==> config.mk <==
export PLATFORM = ihp-sg13g2
export DESIGN_NAME = pulse_capture
export DESIGN_NICKNAME = d
export VERILOG_FILES = /design/src/rtl/pulse_capture.sv
export SDC_FILE = /design/constraint.sdc
export NUM_CORES = 1
export LEC_CHECK = 0
export ABC_CLOCK_PERIOD_IN_PS = 2040
export BUFFER_PORTS_ARGS = -buffer_cell sg13g2_buf_4
export CAP_MARGIN = 20
export CORE_MARGIN = 20
export CORE_UTILIZATION = 43
export DETAILED_ROUTE_END_ITERATION = 10
export MAX_ROUTING_LAYER = Metal4
export PLACE_DENSITY = 0.61
export SLEW_MARGIN = 25
export SYNTH_ARGS = -nofsm -noshare
export SYNTH_HDL_FRONTEND = slang
export SYNTH_SLANG_ARGS = --single-unit
==> constraint.sdc <==
create_clock -name clk -period 2.04 [get_ports clk]
set_input_delay 0.102 -clock clk [delete_from_list [all_inputs] [get_ports clk]]
set_output_delay 0.102 -clock clk [all_outputs]
set_load 0.1 [all_outputs]
==> src/rtl/pulse_capture.sv <==
`default_nettype none
// +---------------------------------------------------------------------------+
// | Module   : pulse_capture                                                   |
// | Purpose  : Detects rising edges on pulse_in and stores the free-running    |
// |            cycle timestamp of each edge in a show-ahead FIFO. Level,       |
// |            sticky overflow, dropped-edge counter and a registered irq are  |
// |            exposed for firmware.                                           |
// | Options  : PULSE_CAPTURE_DROP_CNT_EN - when defined, drop_cnt is an 8-bit  |
// |            saturating count of dropped edges; otherwise it is tied to 0.   |
// | Revision : 1.0 - initial release                                           |
// +---------------------------------------------------------------------------+
module pulse_capture #(
  parameter int TS_W       = 32,
  parameter int DEPTH      = 8,
  parameter int IRQ_THRESH = 1
) (
  input  logic                       clk,
  input  logic                       rst_n,
  input  logic                       pulse_in,
  input  logic                       clear,
  input  logic                       rd_en,
  output logic [TS_W-1:0]            rd_data,
  output logic                       rd_valid,
  output logic [$clog2(DEPTH):0]     level,
  output logic                       overflow,
  output logic [7:0]                 drop_cnt,
  output logic                       irq
);

  localparam int              AW       = $clog2(DEPTH);
  localparam int              PW       = AW + 1;
  localparam logic [PW-1:0]   THRESH_L = PW'(IRQ_THRESH);

  logic [TS_W-1:0] ts_q, ts_d;
  logic            pulse_prev_q;
  logic [PW-1:0]   wr_ptr_q, wr_ptr_d;
  logic [PW-1:0]   rd_ptr_q, rd_ptr_d;
  logic            overflow_q, overflow_d;
  logic            irq_q, irq_d;
  logic [TS_W-1:0] mem_q [DEPTH];

  logic            edge_det;
  logic            empty;
  logic            full;
  logic            pop;
  logic            push;
  logic            drop;
  logic [PW-1:0]   level_w;

  // Occupancy decode and push/pop/drop qualification; clear overrides both sides.
  always_comb begin
    edge_det = pulse_in & ~pulse_prev_q;
    empty    = (wr_ptr_q == rd_ptr_q);
    full     = (wr_ptr_q[AW] != rd_ptr_q[AW]) &&
               (wr_ptr_q[AW-1:0] == rd_ptr_q[AW-1:0]);
    level_w  = wr_ptr_q - rd_ptr_q;
    pop      = rd_en & ~empty & ~clear;
    // A pop in the same cycle frees the slot, so a full FIFO still accepts the edge.
    push     = edge_det & (~full | pop) & ~clear;
    drop     = edge_det & full & ~pop & ~clear;
  end

  // Next-state for timestamp, pointers, sticky overflow and irq.
  always_comb begin
    ts_d       = ts_q + 1'b1;
    wr_ptr_d   = wr_ptr_q;
    rd_ptr_d   = rd_ptr_q;
    overflow_d = overflow_q;
    irq_d      = (level_w >= THRESH_L) | overflow_q;
    if (clear) begin
      rd_ptr_d   = wr_ptr_q;
      overflow_d = 1'b0;
    end else begin
      if (push) wr_ptr_d = wr_ptr_q + 1'b1;
      if (pop)  rd_ptr_d = rd_ptr_q + 1'b1;
      if (drop) overflow_d = 1'b1;
    end
  end

  // Control and status registers, cleared asynchronously.
  always_ff @(posedge clk or negedge rst_n) begin
    if (!rst_n) begin
      ts_q         <= '0;
      pulse_prev_q <= 1'b0;
      wr_ptr_q     <= '0;
      rd_ptr_q     <= '0;
      overflow_q   <= 1'b0;
      irq_q        <= 1'b0;
    end else begin
      ts_q         <= ts_d;
      pulse_prev_q <= pulse_in;
      wr_ptr_q     <= wr_ptr_d;
      rd_ptr_q     <= rd_ptr_d;
      overflow_q   <= overflow_d;
      irq_q        <= irq_d;
    end
  end

  // FIFO storage; contents are meaningless until written, so no reset.
  always_ff @(posedge clk) begin
    if (push) mem_q[wr_ptr_q[AW-1:0]] <= ts_q;
  end

`ifdef PULSE_CAPTURE_DROP_CNT_EN
  logic [7:0] drop_cnt_q, drop_cnt_d;

  // Saturating dropped-edge counter.
  always_comb begin
    drop_cnt_d = drop_cnt_q;
    if (clear) begin
      drop_cnt_d = 8'd0;
    end else if (drop && (drop_cnt_q != 8'hFF)) begin
      drop_cnt_d = drop_cnt_q + 8'd1;
    end
  end

  // Counter register.
  always_ff @(posedge clk or negedge rst_n) begin
    if (!rst_n) drop_cnt_q <= 8'd0;
    else        drop_cnt_q <= drop_cnt_d;
  end

  assign drop_cnt = drop_cnt_q;
`else
  assign drop_cnt = 8'd0;
`endif

  assign rd_data  = mem_q[rd_ptr_q[AW-1:0]];
  assign rd_valid = ~empty;
  assign level    = level_w;
  assign overflow = overflow_q;
  assign irq      = irq_q;

endmodule
`default_nettype wire

==> ihp-sg13g2_excerpts/config.mk <==
# From ihp-sg13g2/config.mk (excerpt)
# A value set with ?= is a default, which the design's own settings replace.
export DONT_USE_CELLS += \
sg13g2_lgcp_1 \
sg13g2_sighold \
sg13g2_slgcp_1 \
sg13g2_dfrbp_2
export MIN_ROUTING_LAYER    ?= Metal2
export MAX_ROUTING_LAYER    ?= Metal5
==> ihp-sg13g2_excerpts/tech.lef <==
# From ihp-sg13g2/lef/sg13g2_tech.lef (excerpt)
LAYER Metal2
  TYPE ROUTING ;
  DIRECTION VERTICAL ;
  PITCH 0.48 ;
  WIDTH 0.20 ;
END Metal2
LAYER Metal3
  TYPE ROUTING ;
  DIRECTION HORIZONTAL ;
  PITCH 0.42 ;
  WIDTH 0.20 ;
END Metal3
LAYER Metal4
  TYPE ROUTING ;
  DIRECTION VERTICAL ;
  PITCH 0.48 ;
  WIDTH 0.20 ;
END Metal4
LAYER Metal5
  TYPE ROUTING ;
  DIRECTION HORIZONTAL ;
  PITCH 0.42 ;
  WIDTH 0.20 ;
END Metal5
# From ihp-sg13g2/lef/sg13g2_stdcell.lef (excerpt)
SITE CoreSite
  CLASS CORE ;
  SIZE 0.48 BY 3.78 ;
END CoreSite
==> ihp-sg13g2_excerpts/setRC.tcl <==
# From ihp-sg13g2/setRC.tcl (excerpt)
# Resistance in kohm and capacitance in pF, per um of wire. Final timing uses extracted values instead.
set_layer_rc -layer Metal2 -resistance 2.53519E-03 -capacitance 1.69121E-04
set_layer_rc -layer Metal3 -resistance 1.54329E-03 -capacitance 1.82832E-04
set_layer_rc -layer Metal4 -resistance 6.31424E-04 -capacitance 1.66454E-04
set_layer_rc -layer Metal5 -resistance 6.84051E-04 -capacitance 8.57431E-05
set_wire_rc -signal -resistance 2.07259E-03 -capacitance 1.73072E-04
set_wire_rc -clock -resistance 2.48603E-03 -capacitance 1.44812E-04
==> ihp-sg13g2_excerpts/cells.lib <==
/* An excerpt, not the whole library; the values are those that the flow read. Cells: for some kinds
   of gate, the type with the most instances after synthesis of the first run. Some cells of the
   worst setup path after layout of the first run are included. Delay tables are given for some arcs
   of that path. The other tables are samples, cut to their first index points. Everything else is
   left out. */
/* ihp-sg13g2/lib/sg13g2_stdcell_typ_1p20V_25C.lib */
library (sg13g2_stdcell_typ_1p20V_25C) {
  delay_model : table_lookup;
  capacitive_load_unit (1,pf);
  leakage_power_unit : "1pW";
  time_unit : "1ns";
  voltage_unit : "1V";
  nom_temperature : 25;
  nom_voltage : 1.2;
  operating_conditions (sg13g2_stdcell_typ_1p20V_25C) {
    process : 1;
    temperature : 25;
    voltage : 1.2;
  }
  lu_table_template (TIMING_DELAY_7x7ds1) {
    variable_1 : input_net_transition;
    variable_2 : total_output_net_capacitance;
  }
  power_lut_template (passive_POWER_7x1ds1) {
    variable_1 : input_transition_time;
  }
  cell (sg13g2_buf_1) {
    area : 7.2576;
    cell_leakage_power : 110.317;
    pin (X) {
      direction : "output";
      function : "A";
    }
    pin (A) {
      direction : "input";
      capacitance : 0.00226339;
    }
  }
  cell (sg13g2_buf_4) {
    area : 14.5152;
    pin (X) {
      direction : "output";
      function : "A";
      timing () {
        related_pin : "A";
        timing_sense : positive_unate;
        timing_type : combinational;
        cell_fall (TIMING_DELAY_7x7ds1) {
          index_1 ("0.0186, 0.0966, 0.174, 0.3294, 0.6408, 1.263, 2.5074");
          index_2 ("0.001, 0.0936, 0.156, 0.2592, 0.432, 0.72, 1.2");
          values ( \
            "0.0624446, 0.126646, 0.162059, 0.219971, 0.3164, 0.47678, 0.744084", \
            "0.0998451, 0.165055, 0.200625, 0.258456, 0.354944, 0.515315, 0.782426", \
            "0.124525, 0.191821, 0.227359, 0.285247, 0.381483, 0.541902, 0.809068", \
            "0.159644, 0.231784, 0.267445, 0.325087, 0.421314, 0.581694, 0.848629", \
            "0.206049, 0.287523, 0.324136, 0.381138, 0.476863, 0.636349, 0.903047", \
            "0.260422, 0.356317, 0.393672, 0.451581, 0.546171, 0.704788, 0.970741", \
            "0.316414, 0.433542, 0.476436, 0.536923, 0.632485, 0.792146, 1.05667" \
          );
        }
      }
    }
    pin (A) {
      direction : "input";
      capacitance : 0.00370215;
    }
  }
  cell (sg13g2_dfrbpq_1) {
    area : 48.9888;
    cell_leakage_power : 510.516;
    pin (Q) {
      direction : "output";
      function : "IQ";
      timing () {
        related_pin : "CLK";
        timing_sense : non_unate;
        timing_type : rising_edge;
        cell_rise (TIMING_DELAY_7x7ds1) {
          index_1 ("0.0186, 0.0966, 0.174, 0.3294, 0.6408, 1.263, 2.5074");
          index_2 ("0.001, 0.0234, 0.039, 0.0648, 0.108, 0.18, 0.3");
          values ( \
            "0.156312, 0.221556, 0.264872, 0.336742, 0.456284, 0.655461, 0.98727", \
            "0.193883, 0.259702, 0.303134, 0.374646, 0.494267, 0.693571, 1.02603", \
            "0.219552, 0.28525, 0.328671, 0.400172, 0.519756, 0.718981, 1.05283", \
            "0.258003, 0.323679, 0.367198, 0.438686, 0.558207, 0.75734, 1.0894", \
            "0.313349, 0.378983, 0.422406, 0.494019, 0.613563, 0.812697, 1.14462", \
            "0.389671, 0.455303, 0.498808, 0.570266, 0.689911, 0.889149, 1.22102", \
            "0.492522, 0.55849, 0.601935, 0.673454, 0.793027, 0.992345, 1.32417" \
          );
        }
      }
    }
    pin (CLK) {
      direction : "input";
      capacitance : 0.00276968;
      internal_power () {
        rise_power (passive_POWER_7x1ds1) {
          index_1 ("0.0186, 0.0966");
          values ( \
            "0.0110468, 0.0106605" \
          );
        }
      }
    }
    pin (D) {
      direction : "input";
      capacitance : 0.00141962;
    }
    pin (RESET_B) {
      direction : "input";
      capacitance : 0.00508666;
    }
    ff (IQ,IQN) {
      clear : "RESET_B'";
      clocked_on : "CLK";
      next_state : "D";
    }
  }
  cell (sg13g2_mux2_1) {
    area : 18.144;
    cell_leakage_power : 246.339;
    pin (X) {
      direction : "output";
      function : "(!S*A0)+(S*A1)";
      timing () {
        related_pin : "A1";
        timing_sense : positive_unate;
        timing_type : combinational;
        cell_fall (TIMING_DELAY_7x7ds1) {
          index_1 ("0.0186, 0.0966, 0.174, 0.3294, 0.6408, 1.263, 2.5074");
          index_2 ("0.001, 0.0234, 0.039, 0.0648, 0.108, 0.18, 0.3");
          values ( \
            "0.0969935, 0.171768, 0.209285, 0.267736, 0.364094, 0.52397, 0.790293", \
            "0.128675, 0.204437, 0.242149, 0.300674, 0.397011, 0.557194, 0.823168", \
            "0.152699, 0.230586, 0.268573, 0.327502, 0.423945, 0.58401, 0.850178", \
            "0.188545, 0.271794, 0.310339, 0.370033, 0.467021, 0.627078, 0.893433", \
            "0.239042, 0.332715, 0.372456, 0.432614, 0.529993, 0.690466, 0.957403", \
            "0.306832, 0.41617, 0.459313, 0.521213, 0.618894, 0.779639, 1.04617", \
            "0.400154, 0.532625, 0.581955, 0.649399, 0.748703, 0.910653, 1.17651" \
          );
        }
      }
    }
    pin (A0) {
      direction : "input";
      capacitance : 0.00278055;
    }
    pin (A1) {
      direction : "input";
      capacitance : 0.00288461;
    }
    pin (S) {
      direction : "input";
      capacitance : 0.00505031;
    }
  }
}
; ---- Cells and area after synthesis of the first run, for the excerpt's cell types
[synth_cells_by_type]
columns = cell, n, area_um2
row1 = dfrbpq_1, 299, 14647.7
row2 = mux2_1, 289, 5243.6
row3 = buf_1, 47, 341.1
row4 = buf_4, 11, 159.7
row5 = other types (27), 251, 4878.9
row6 = total, 897, 25271.0

; ---- Cell delays on the worst setup path of the routed design of the first run
; With extracted wires. A load is pins plus wire; the timer also models wire resistance, so a delay can differ from the table's value at that load.
[layout_launch]
path_type = reg-to-output
launch_clk_at_ns = 0.3024
[layout_arcs]
columns = cell, arc, edges, wire_delay_in_ns, input_slew_ns, fanout, load_cap_pF, cell_delay_ns, out_arrival_ns
row1 = dfrbpq_1, CLK to Q, rise to rise, 0.0000, 0.0259, 8, 0.0500, 0.2987, 0.6010
row2 = buf_1, A to X, rise to rise, 0.0006, 0.2070, 8, 0.0721, 0.3117, 0.9133
row3 = buf_1, A to X, rise to rise, 0.0027, 0.2972, 7, 0.0592, 0.2946, 1.2107
row4 = mux4_1, S0 to X, rise to fall, 0.0016, 0.2457, 1, 0.0070, 0.2982, 1.5105
row5 = mux2_1, A1 to X, fall to fall, 0.0001, 0.0536, 1, 0.0076, 0.1334, 1.6440
row6 = buf_4, A to X, fall to fall, 0.0001, 0.0471, 1, 0.1024, 0.1446, 1.7888
[layout_capture]
t_arrival_ns = 1.7904
required_ns = 1.9380
slack_ns = 0.1476

==> results of run 1 <==
[flip-flops by register name, indices dropped and copies added, names as in the netlist]
signal and count:
mem_q 256, ts_q 32, rd_ptr_q 4, wr_ptr_q 4, irq 1, overflow 1
pulse_prev_q 1
[cells by family after synthesis]
| logic type | synth area share [%] |
|---|---|
| simple gates | 3.25 |
| buf+inv | 5.40 |
| flops | 58.0 |
| xor+xnor | 2.64 |
| other cells | 0.0574 |
| mux | 30.4 |
| compound gates | 0.287 |
[routing by layer]
metal / wire length (µm) / GRT usage, %
Metal5: 0 / -
Metal4: 165 / 0
Metal3: 17600 / 10.7
Metal2: 21900 / 16.3
[per-stage QoR]
stage | cell area (µm²) | hold slack (ns) | worst slack [ns] | utilization (%)
after floorplan | 27200 | 0.134 | 0.101 | -
after global placement | 27400 | 0.197 | 0.270 | 47.5
after detailed placement | 27400 | 0.198 | 0.210 | 47.5
after CTS | 29500 | 0.0238 | 0.000884 | 51.2
after global routing | 29500 | 0.0248 | 0.0136 | 51.2
final | 29500 | 0.0577 | 0.148 | 51.2
[worst max path at each step]
| stage | startpoint | end | depth (start not counted) |
|---|---|---|---|
| final | rd_ptr_q[0] | rd_data[6] | 5 |
| after floorplan | rd_ptr_q[0] | rd_ptr_q[2] | 7 |
| after global routing | rd_ptr_q[2] | rd_data[27] | 5 |
| after CTS | rd_ptr_q[2] | rd_data[15] | 5 |
| after global placement | rd_ptr_q[0] | mem_q[6][13] | 6 |
| after detailed placement | rd_ptr_q[0] | mem_q[6][12] | 6 |
[where the power goes]
group	internal, W	switching [W]
combinational	0.00226	0.00204
sequential	0.00861	0.000221
clock	0.00323	0.00169
[what timing repair did]
action,in CTS,in global routing
hold endpoints to repair,5,0
setup buffers,0,0
setup endpoints to repair,7,18
resized for setup,3,5
hold buffers,2,0
[layout by cell type, fill, tap and decap left out, drive strengths merged]
| cell type | n |
|---|---|
| nand2 | 13 |
| and2 | 5 |
| o21ai | 5 |
| inv | 10 |
| and3 | 8 |
| nor3 | 3 |
| nor2 | 8 |
| a21oi | 3 |
| mux2 | 289 |
| and4 | 4 |
| dfrbpq | 299 |
| nor2b | 5 |
| tielo | 8 |
| tiehi | 256 |
| xnor2 | 28 |
| xor2 | 18 |
| mux4 | 64 |
| nand2b | 1 |
| dlygate4sd3 | 2 |
| nor4 | 3 |
| or4 | 2 |
| nand3 | 16 |
| buf | 206 |
| nand3b | 3 |
| nand4 | 8 |
[worst register-to-register path: stages, from the launching register on]
cell and delay, ns:
dfrbpq_1 0.30, xor2_1 0.24, nor4_2 0.10, nand2_2 0.10
nand3_1 0.46, buf_2 0.30, mux2_1 0.17
[final cells by class]
| cell class | count | area [µm²] |
|---|---|---|
| Clock buffer | 50 | 2070 |
| Fill cell | 3011 | 28100 |
| Inverter | 10 | 56.2 |
| Multi-Input combinational cell | 486 | 9240 |
| Sequential cell | 299 | 14600 |
| Tie cell | 264 | 1920 |
| Timing Repair Buffer | 158 | 1580 |
==> impl_metrics.csv, run 1 <==
group,metric,value,unit
outcome,outcome,"finished, final reports clean",
detailed_routing,totalWireLength,39.7,mm
sta,slew-limit-headroom,77.2,%
place,portBuffers,43,
sta,period_share,92.8,%
critical_path,critPathRequiredTime,1.94,ns
logic_synthesis,ys_seq_area_share,58.0,%
finish,antenna-diode-count,0,
logic_synthesis,post-synth-top-count-cell,"dfrbpq_1",
logic_synthesis,ys_top_cells_by_count,"299 x dfrbpq_1, 289 x mux2_1, 64 x mux4_1, 47 x buf_1, 28 x xnor2_1",
critical_path,cp_slowest_cell,"buf_1",
finish,layout.nets,1271,
critical_path,crit-reg2reg-launch,"rd_ptr_q[0]",
detailed_routing,routedWlPerCell,31.4,µm
finish,syn_to_final_growth,16.8,%
detailed_routing,vias,7389,
hold_path,min-delay-start,"clear",
critical_path,worst_r2r_path_depth,6,
floorplanning,tapcell.inserted,0,
logic_synthesis,ffs_latches_synth,299,
place,finalWeightedCongestion,0.578,
finish,fraction_of_final_layout_cells_sized_beyond_drive_strength_1,10.2,%
sta,worst_pin_slew,0.573,ns
pwr,power_per_cell_area,612,nW/µm²
finish,final_cell_count_no_fill,1267,
logic_synthesis,synth_top_cell_by_area,"dfrbpq_1",
critical_path,worstSetupEndpointType,"primary output",
floorplanning,design.portCount,52,
clock_tree,clock_sinks,299,
place,place_inst,1215,
global_route,groute.usage.overall,9.16,%
logic_synthesis,ys_dominant_reg_cell,"dfrbpq_1",
detailed_routing,viasPerCell,5.83,
clock_tree,cts_made_buffers,47,
global_route,grt_pass1_wl,61.9,mm
critical_path,nature_of_the_critical_path_startpoint,"flip-flop",
detailed_routing,drt.antenna.violating_nets,0,
logic_synthesis,synth_area_per_cell,28.2,µm²
global_route,first_global_vias,8458,
floorplanning,die-area,79800,µm²
critical_path,max_stage_delay,0.31,ns
critical_path,setup.reg_to_reg.worst_slack,0.26,ns
floorplanning,fp-row-count,63,
sta,fanout_violations,0,
clock_tree,cts.root.buffer_cell,"buf_8",
global_route,globalRouteOverflowTotal,0,
clock_tree,max-clock-path-buffers,3,
logic_synthesis,synthesis.area,25300,µm²
critical_path,top_family_by_delay_on_critical_path,"buffers and inverters",
clock_tree,insertion_delay,0.31,ns
pwr,leakage,1960,nW
sta,finalMaxSlewViolations,0,
floorplanning,dieHeight,282,µm
sta,fin_setup_tns,0,ns
logic_synthesis,post-synth-top-area-fraction,58.0,%
logic_synthesis,synth.top_cells.by_area,"dfrbpq_1 58%, mux2_1 21%, mux4_1 9.6%, buf_8 2.5%, xnor2_1 1.6%",
clock_tree,cts_tree,"built",
logic_synthesis,post_synth_inst_count,897,
global_route,maximum_number_of_pins_on_one_net_before_global_route_repair,9,
critical_path,critPathMaxFanout,8,
job,cap_violations,0,
floorplanning,die_w,282,µm
sta,fin_crit,1.89,ns
sta,skew,0.00938,ns
critical_path,critical_path.cell_chain,"buf_1 > buf_1 > mux4_1 > mux2_1 > buf_4",
clock_tree,clkTransAtPathRegs,0.03,ns
global_route,initial_antenna_violation_count,0,
sta,final_hold_violation_count,0,
logic_synthesis,post_synth_num_cell_types,31,
hold_path,worstHoldPathCells,3,
pwr,ir_drop,15.2,mV
sta,fmaxAchievable,0.528,GHz
hold_path,hold_path_end,"wr_ptr_q[0]",
detailed_routing,drt_pass1_iterations,4,
logic_synthesis,ys_warn_count,1,
critical_path,path_class,"flip-flop to primary output",
pwr,sum_of_internal_switching_and_leakage_power,0.0181,W
place,hpwlAfterDp,28.7,mm
clock_tree,h_tree_lvls,3,
hold_path,hold_path.class,"primary input to flip-flop",
critical_path,critical_path_buf_inv_count,3,
detailed_routing,drt_iter0_drc,262,
floorplanning,floorplan.initialDensity,43.9,%
detailed_routing,drcViolationCount,0,
critical_path,path_common_cell,"buf_1",
critical_path,r2r_endpoint,"mem_q[6][12]",
sta,finalSetupViolations,0,
sta,rsz0062_at_grt,"no",
critical_path,data_arrival_at_the_endpoint_of_the_critical_path,1.79,ns
floorplanning,core_area,57600,µm²
Power figures use the tool's default switching activity.
==> run 2: changes to the inputs <==
REMOVE_ABC_BUFFERS = 1   (was not set)
==> run 2 against run 1 <==
Hold slack improved by 0.037 ns. Sequential power hardly changed. Combinational power is 2% higher. Die area is the same. Via count increased by 0.49%. First-iteration DRC count shrank 31%. Clock skew decreased by 0.0017 ns. Routed wire length rose by 0.99%. Critical endpoint is now rd_data[5]. Largest cell class unchanged. Largest power group unchanged. Highest routed layer unchanged.
==> impl_metrics.csv, run 2 (synthesis results as in run 1) <==
group,metric,value,unit
sta,rsz0062_at_grt,"no",
critical_path,path_common_cell,"buf_2",
critical_path,max_stage_delay,0.28,ns
floorplanning,tapcell.inserted,0,
place,dpl_worst_slack,-0.0404,ns
clock_tree,cts.root.buffer_cell,"buf_8",
critical_path,cp-startpoint,"rd_ptr_q[2]",
critical_path,critical_path_buf_inv_count,4,
critical_path,setup.reg_to_reg.worst_slack,0.16,ns
clock_tree,insertion_delay,0.30,ns
sta,period_share,93.1,%
detailed_routing,drt.antenna.violating_nets,0,
hold_path,hold_path.class,"primary input to flip-flop",
detailed_routing,wl_metal2,21.1,mm
sta,skew,0.00765,ns
floorplanning,fp-row-count,63,
finish,syn_to_final_growth,17.9,%
global_route,initial_antenna_violation_count,0,
critical_path,r2r_endpoint,"mem_q[3][12]",
global_route,grt_pass1_wl,61.6,mm
finish,largest_register_ff_count,256,
global_route,first_global_vias,8451,
detailed_routing,totalWireLength,40.1,mm
sta,fmaxAchievable,0.527,GHz
clock_tree,clock_sinks,299,
floorplanning,core_area,57600,µm²
floorplanning,dieHeight,282,µm
finish,layout_common_cells,"299 x dfrbpq_1, 289 x mux2_1, 256 x tiehi, 79 x buf_1, 64 x mux4_1",
global_route,maximum_number_of_pins_on_one_net_before_global_route_repair,9,
critical_path,top_family_by_delay_on_critical_path,"buffers and inverters",
critical_path,critical_path.cell_chain,"buf_2 > buf_2 > buf_2 > mux4_1 > mux2_1 > buf_4",
clock_tree,max-clock-path-buffers,3,
detailed_routing,routedWlPerCell,31.3,µm
finish,antenna-diode-count,0,
sta,final_hold_violation_count,0,
pwr,power_per_cell_area,607,nW/µm²
critical_path,crit-reg2reg-launch,"rd_ptr_q[2]",
floorplanning,die-area,79800,µm²
critical_path,cp_slowest_cell,"mux4_1",
place,finalWeightedCongestion,0.581,
global_route,globalRouteOverflowTotal,0,
sta,finalSetupViolations,0,
critical_path,path_class,"flip-flop to primary output",
clock_tree,cts_made_buffers,47,
critical_path,critPathMaxFanout,8,
detailed_routing,drt_iter0_drc,181,
detailed_routing,drt_pass1_iterations,4,
critical_path,worstSetupEndpoint,"rd_data[5]",
global_route,groute.usage.overall,9.11,%
critical_path,worst_r2r_path_depth,7,
clock_tree,cts_tree,"built",
place,hpwlAfterDp,28.5,mm
detailed_routing,route.metal4.wl,215,µm
floorplanning,design.portCount,52,
detailed_routing,drcViolationCount,0,
sta,timing.hold.ws,0.0948,ns
detailed_routing,detailroute.wirelength.metal3,18.8,mm
finish,layout.nets,1284,
floorplanning,die_w,282,µm
detailed_routing,vias,7425,
clock_tree,h_tree_lvls,3,
sta,fanout_violations,0,
critical_path,worstSetupEndpointType,"primary output",
sta,worst_pin_slew,0.780,ns
sta,finalMaxSlewViolations,0,
detailed_routing,viasPerCell,5.80,
pwr,leakage,1960,nW
job,cap_violations,0,
critical_path,timing.critical_path.depth,6,
place,portBuffers,43,
finish,fraction_of_final_layout_cells_sized_beyond_drive_strength_1,11.4,%
critical_path,nature_of_the_critical_path_startpoint,"flip-flop",
clock_tree,clkTransAtPathRegs,0.03,ns
floorplanning,floorplan.initialDensity,43.9,%
critical_path,critPathRequiredTime,1.94,ns
sta,fin_crit,1.90,ns
finish,mostFrequentLayoutCell,"dfrbpq_1",
finish,final_core_util,51.7,%
sta,post-route-worst-setup-slack,0.141,ns
sta,slew-limit-headroom,68.9,%
outcome,outcome,"finished, final reports clean",
pwr,ir_drop,5.85,mV
critical_path,data_arrival_at_the_endpoint_of_the_critical_path,1.80,ns
[run 2: cell types whose count changed in the layout (fill, tap and decap cells not counted), sizes merged]
cell         previous run  this run
buf                   206       218
dlygate4sd3             2         3
[run 2: worst min path at each step]
stage,startpoint,end,slack (ns),cells past startpoint
global placement,pulse_in,pulse_prev_q,0.20,1
CTS,rd_en,rd_ptr_q[1],0.06,4
detailed placement,pulse_in,pulse_prev_q,0.20,1
finish,rd_en,rd_ptr_q[1],0.09,4
floorplan,pulse_in,pulse_prev_q,0.13,0
global route,rd_en,overflow,0.06,4
[run 2: layout make-up]
class | count | area [µm²]
timing repair buffer | 171 | 1870
fill | 2960 | 27800
clock buffer | 50 | 2070
tie | 264 | 1920
inverter | 10 | 54.4
sequential | 299 | 14600
multi-input combinational | 486 | 9240
[run 2: per-layer routing]
layer	part of all wire, %	track usage (%)	vias to the layer above
Metal2	53	15.4	3363
Metal5	0	-	-
Metal3	47	11.4	35
Metal1	-	-	4027
Metal4	0.54	0.0215	0
[run 2: stage by stage]
step	cells	total power, W	TNS (ns)	instance area [µm²]
CTS	1278	0.0182	0	29800
finish	1280	0.0181	0	29800
global placement	1223	0.0133	-0.350	27600
detailed placement	1223	0.0133	-0.827	27600
floorplan	1059	0.0129	-635.45	25900
global route	1280	0.0186	0	29800
[run 2: worst reg2reg max path, delay by kind of cell (launching register included)]
kind	cells	stage delay [ns]
flip-flops	1	0.25
XOR/XNOR	1	0.20
multiplexers	1	0.15
buffers and inverters	2	0.39
AND/OR/NAND/NOR	3	0.78
[run 2: where the power goes]
group | internal [W] | switching, W
Combinational | 0.00230 | 0.00206
Clock | 0.00323 | 0.00169
Sequential | 0.00861 | 0.000204
Total | 0.0141 | 0.00395
[run 2: what timing repair did]
item                                   4_1_cts  5_1_grt
setup buffers                                2        2
resized for setup                            8        5
hold buffers                                 3        0
endpoints found under the hold margin        6        0
setup endpoints to repair                   43       10
pin swaps                                    1        1
==> run 3: changes to the inputs <==
ABC_AREA = 1   (was not set)
CORE_MARGIN = 22   (was 20)
==> run 3 against run 2 <==
Critical path type is now flip-flop to flip-flop. Synthesized area down 0.43%. Combinational power rose by 45%. Sequential share of layout area down 1.9 points. Routed wire length grew 22%. Largest power group unchanged. Clock skew up 0.0016 ns. The run now ends with setup timing unresolved. Critical endpoint is now ts_q[8].
==> impl_metrics.csv, run 3 <==
group,metric,value,unit
outcome,outcome,"finished, violations left",
outcome,violations,"setup timing",
finish,syn_to_final_growth,23.2,%
finish,largest_register_ff_count,256,
job,cap_violations,0,
sta,finalSetupViolations,1,
place,placedInstanceArea,28600,µm²
global_route,maximum_number_of_pins_on_one_net_before_global_route_repair,9,
logic_synthesis,synth.top_cells.by_area,"dfrbpq_1 58%, o21ai_1 13%, nand2_1 8.3%, nand2b_1 3.5%, buf_1 3.3%",
pwr,ir_drop,17.8,mV
place,finalWeightedCongestion,0.576,
clock_tree,cts_made_buffers,47,
detailed_routing,drt_pass1_iterations,4,
sta,rsz0062_at_grt,"yes",
detailed_routing,viasPerCell,5.58,
floorplanning,design.portCount,52,
sta,post-route-worst-setup-slack,-0.0118,ns
pwr,seq_power_share,43.9,%
place,hpwlAfterDp,36.3,mm
finish,mostFrequentLayoutCell,"o21ai_1",
logic_synthesis,post-synth-top-count-cell,"o21ai_1",
finish,sequential_cell_area,14700,µm²
critical_path,max_stage_delay,0.20,ns
hold_path,hold_path.class,"primary input to flip-flop",
clock_tree,h_tree_lvls,3,
critical_path,critical_path.cell_chain,"nand2_2 > nor3_2 > nand4_1 > buf_1 > buf_1 > buf_1 > buf_1 > buf_1 > buf_1 > buf_1 > buf_1 > buf_1 > buf_1 > buf_1 > buf_1 > buf_1 > buf_1 > buf_1 > buf_2 > o21ai_1 > nor2b_1",
hold_path,worstHoldPathCells,5,
pwr,power_per_cell_area,647,nW/µm²
critical_path,path_common_cell,"buf_1",
logic_synthesis,ys_dominant_reg_cell,"dfrbpq_1",
critical_path,critical_path_buf_inv_count,16,
logic_synthesis,ys_top_cells_by_count,"352 x o21ai_1, 299 x dfrbpq_1, 289 x nand2_1, 114 x buf_1, 98 x nand2b_1",
finish,multi_input_area,9150,µm²
logic_synthesis,synth_area_per_cell,16.2,µm²
pwr,power_switching_share,32.0,%
global_route,initial_antenna_violation_count,0,
pwr,leakage,1820,nW
pwr,p_int,0.0136,W
detailed_routing,routedWlPerCell,24.1,µm
clock_tree,clkTransAtPathRegs,0.03,ns
clock_tree,cts_tree,"built",
detailed_routing,route.metal4.wl,1.04,mm
sta,worst_pin_slew,0.336,ns
finish,fraction_of_final_layout_cells_sized_beyond_drive_strength_1,8.68,%
finish,num-fill-cells,3196,
floorplanning,tapcell.inserted,0,
pwr,p_clk_share,24.6,%
clock_tree,clock_sinks,299,
detailed_routing,detailroute.wirelength.metal3,22.0,mm
detailed_routing,drt.antenna.violating_nets,0,
logic_synthesis,synth_top_cell_by_area,"dfrbpq_1",
pwr,p_comb_share,31.5,%
critical_path,nature_of_the_critical_path_startpoint,"flip-flop",
clock_tree,max-clock-path-buffers,3,
pwr,switching_power,0.00642,W
place,portBuffers,43,
detailed_routing,vias,11369,
detailed_routing,drt_iter0_drc,436,
sta,final_hold_violation_count,0,
global_route,globalRouteOverflowTotal,0,
finish,final_design_area_no_fill,31000,µm²
critical_path,timing.critical_path.depth,21,
clock_tree,cts.root.buffer_cell,"buf_8",
floorplanning,fp-row-count,63,
critical_path,worst_r2r_path_depth,21,
critical_path,worstSetupEndpointType,"flip-flop",
floorplanning,dieHeight,286,µm
detailed_routing,wl_metal2,26.1,mm
floorplanning,floorplan.initialDensity,43.8,%
detailed_routing,drcViolationCount,0,
global_route,grt_pass1_wl,76.1,mm
logic_synthesis,post_synth_inst_count,1550,
logic_synthesis,ys_warn_count,1,
finish,antenna-diode-count,0,
sta,fin_crit,2.05,ns
sta,skew,0.00923,ns
critical_path,critPathRequiredTime,2.22,ns
critical_path,top_family_by_delay_on_critical_path,"buffers and inverters",
logic_synthesis,post_synth_num_cell_types,26,
sta,period_share,101,%
floorplanning,die_w,286,µm
finish,layout_common_cells,"352 x o21ai_1, 295 x dfrbpq_1, 289 x nand2_1, 256 x tiehi, 178 x buf_1",
sta,fmaxAchievable,0.487,GHz
global_route,groute.usage.overall,10.8,%
logic_synthesis,synthesis.area,25200,µm²
detailed_routing,totalWireLength,49.1,mm
floorplanning,die-area,81700,µm²
floorplanning,core_area,57500,µm²
critical_path,data_arrival_at_the_endpoint_of_the_critical_path,2.23,ns
logic_synthesis,ys_seq_area_share,58.2,%
place,place_inst,1956,
critical_path,path_class,"flip-flop to flip-flop",
sta,fanout_violations,0,
global_route,first_global_vias,11469,
logic_synthesis,post-synth-top-area-fraction,58.2,%
finish,layout.nets,2042,
logic_synthesis,ffs_latches_synth,299,
sta,slew-limit-headroom,86.6,%
finish,final_cell_count_no_fill,2038,
critical_path,critPathMaxFanout,4,
critical_path,cp_slowest_cell,"nand4_1",
sta,finalMaxSlewViolations,0,
clock_tree,insertion_delay,0.31,ns
==> run 3: changes by cell type after synthesis, sizes merged, moves of 26 or more <==
cell,before,now
o21ai,5,352
mux2,289,2
nand2,13,290
nand2b,1,98
inv,10,94
a21oi,3,86
mux4,64,0
nor2,8,47
nand3,16,53
nor2b,5,31
==> run 3: final cells by class <==
| cell class | count | share of cell area, % |
|---|---|---|
| tie | 264 | 6.18 |
| sequential | 299 | 47.3 |
| inverter | 94 | 1.70 |
| multi-input combinational | 1040 | 29.5 |
| timing repair buffer | 291 | 8.68 |
| clock buffer | 50 | 6.68 |
==> run 3: final timing paths <==
path	from	to	slack, ns
setup / recovery	ts_q[0]	ts_q[8]	-0.01
hold / removal	rd_en	rd_ptr_q[2]	0.11
setup reg to reg	ts_q[0]	ts_q[8]	-0.01
hold reg to reg	ts_q[7]	ts_q[7]	0.28
max in group asynchronous	rst_n	ts_q[20]	1.16
min in group asynchronous	rst_n	pulse_prev_q	0.39
==> run 3: metal layers <==
layer | up-vias | share of wire (%) | global-route usage, %
Metal1 | 6050 | - | -
Metal5 | - | 0 | -
Metal2 | 5166 | 53 | 19.2
Metal3 | 153 | 45 | 12.7
Metal4 | 0 | 2.1 | 0.0319
==> run 3: repair_timing <==
item	in CTS	in global routing
pin swaps	1	10
endpoints found under the setup margin	25	179
gates resized for setup	15	29
setup buffers	2	28
endpoints found under the hold margin	5	1
hold buffers	2	1
cloned	0	0
==> run 3: power groups by stage <==
| stage | combinational (W) | clock, W | sequential [W] |
|---|---|---|---|
| after detailed placement | 0.00627 | 0 | 0.00887 |
| after global routing | 0.00686 | 0.00518 | 0.00885 |
| after global placement | 0.00625 | 0 | 0.00886 |
| after CTS | 0.00633 | 0.00499 | 0.00881 |
| after floorplan | 0.00428 | 0 | 0.00896 |
| final | 0.00632 | 0.00493 | 0.00881 |
==> run 3: per-stage QoR <==
stage	hold WS (ns)	TNS, ns	power (W)	setup slack (ns)	utilization, %
final	0.111	-0.0118	0.0201	-0.0118	53.9
after global routing	0.0837	-0.408	0.0209	-0.171	53.9
after global placement	0.198	0	0.0151	0.0463	49.7
after floorplan	0.134	-812.69	0.0132	-3.26	-
after detailed placement	0.198	-0.0650	0.0151	-0.0379	49.7
after CTS	0.00739	0	0.0201	0.00152	53.4
==> run 3: worst register-to-register path: cells and delay by family, from the launching register on <==
kind / cells / stage delay [ns]
AOI/OAI and AO/OA: 1 / 0.08
and+or+nand+nor: 4 / 0.52
DFF: 1 / 0.19
buffers and inverters: 16 / 1.15
==> run 3: cell families after synthesis <==
family | share of synthesized area (%)
compound gates | 16.2
xor+xnor | 1.62
buf+inv | 5.42
flops | 58.2
mux | 0.144
other cells | 0.0577
simple gates | 18.4
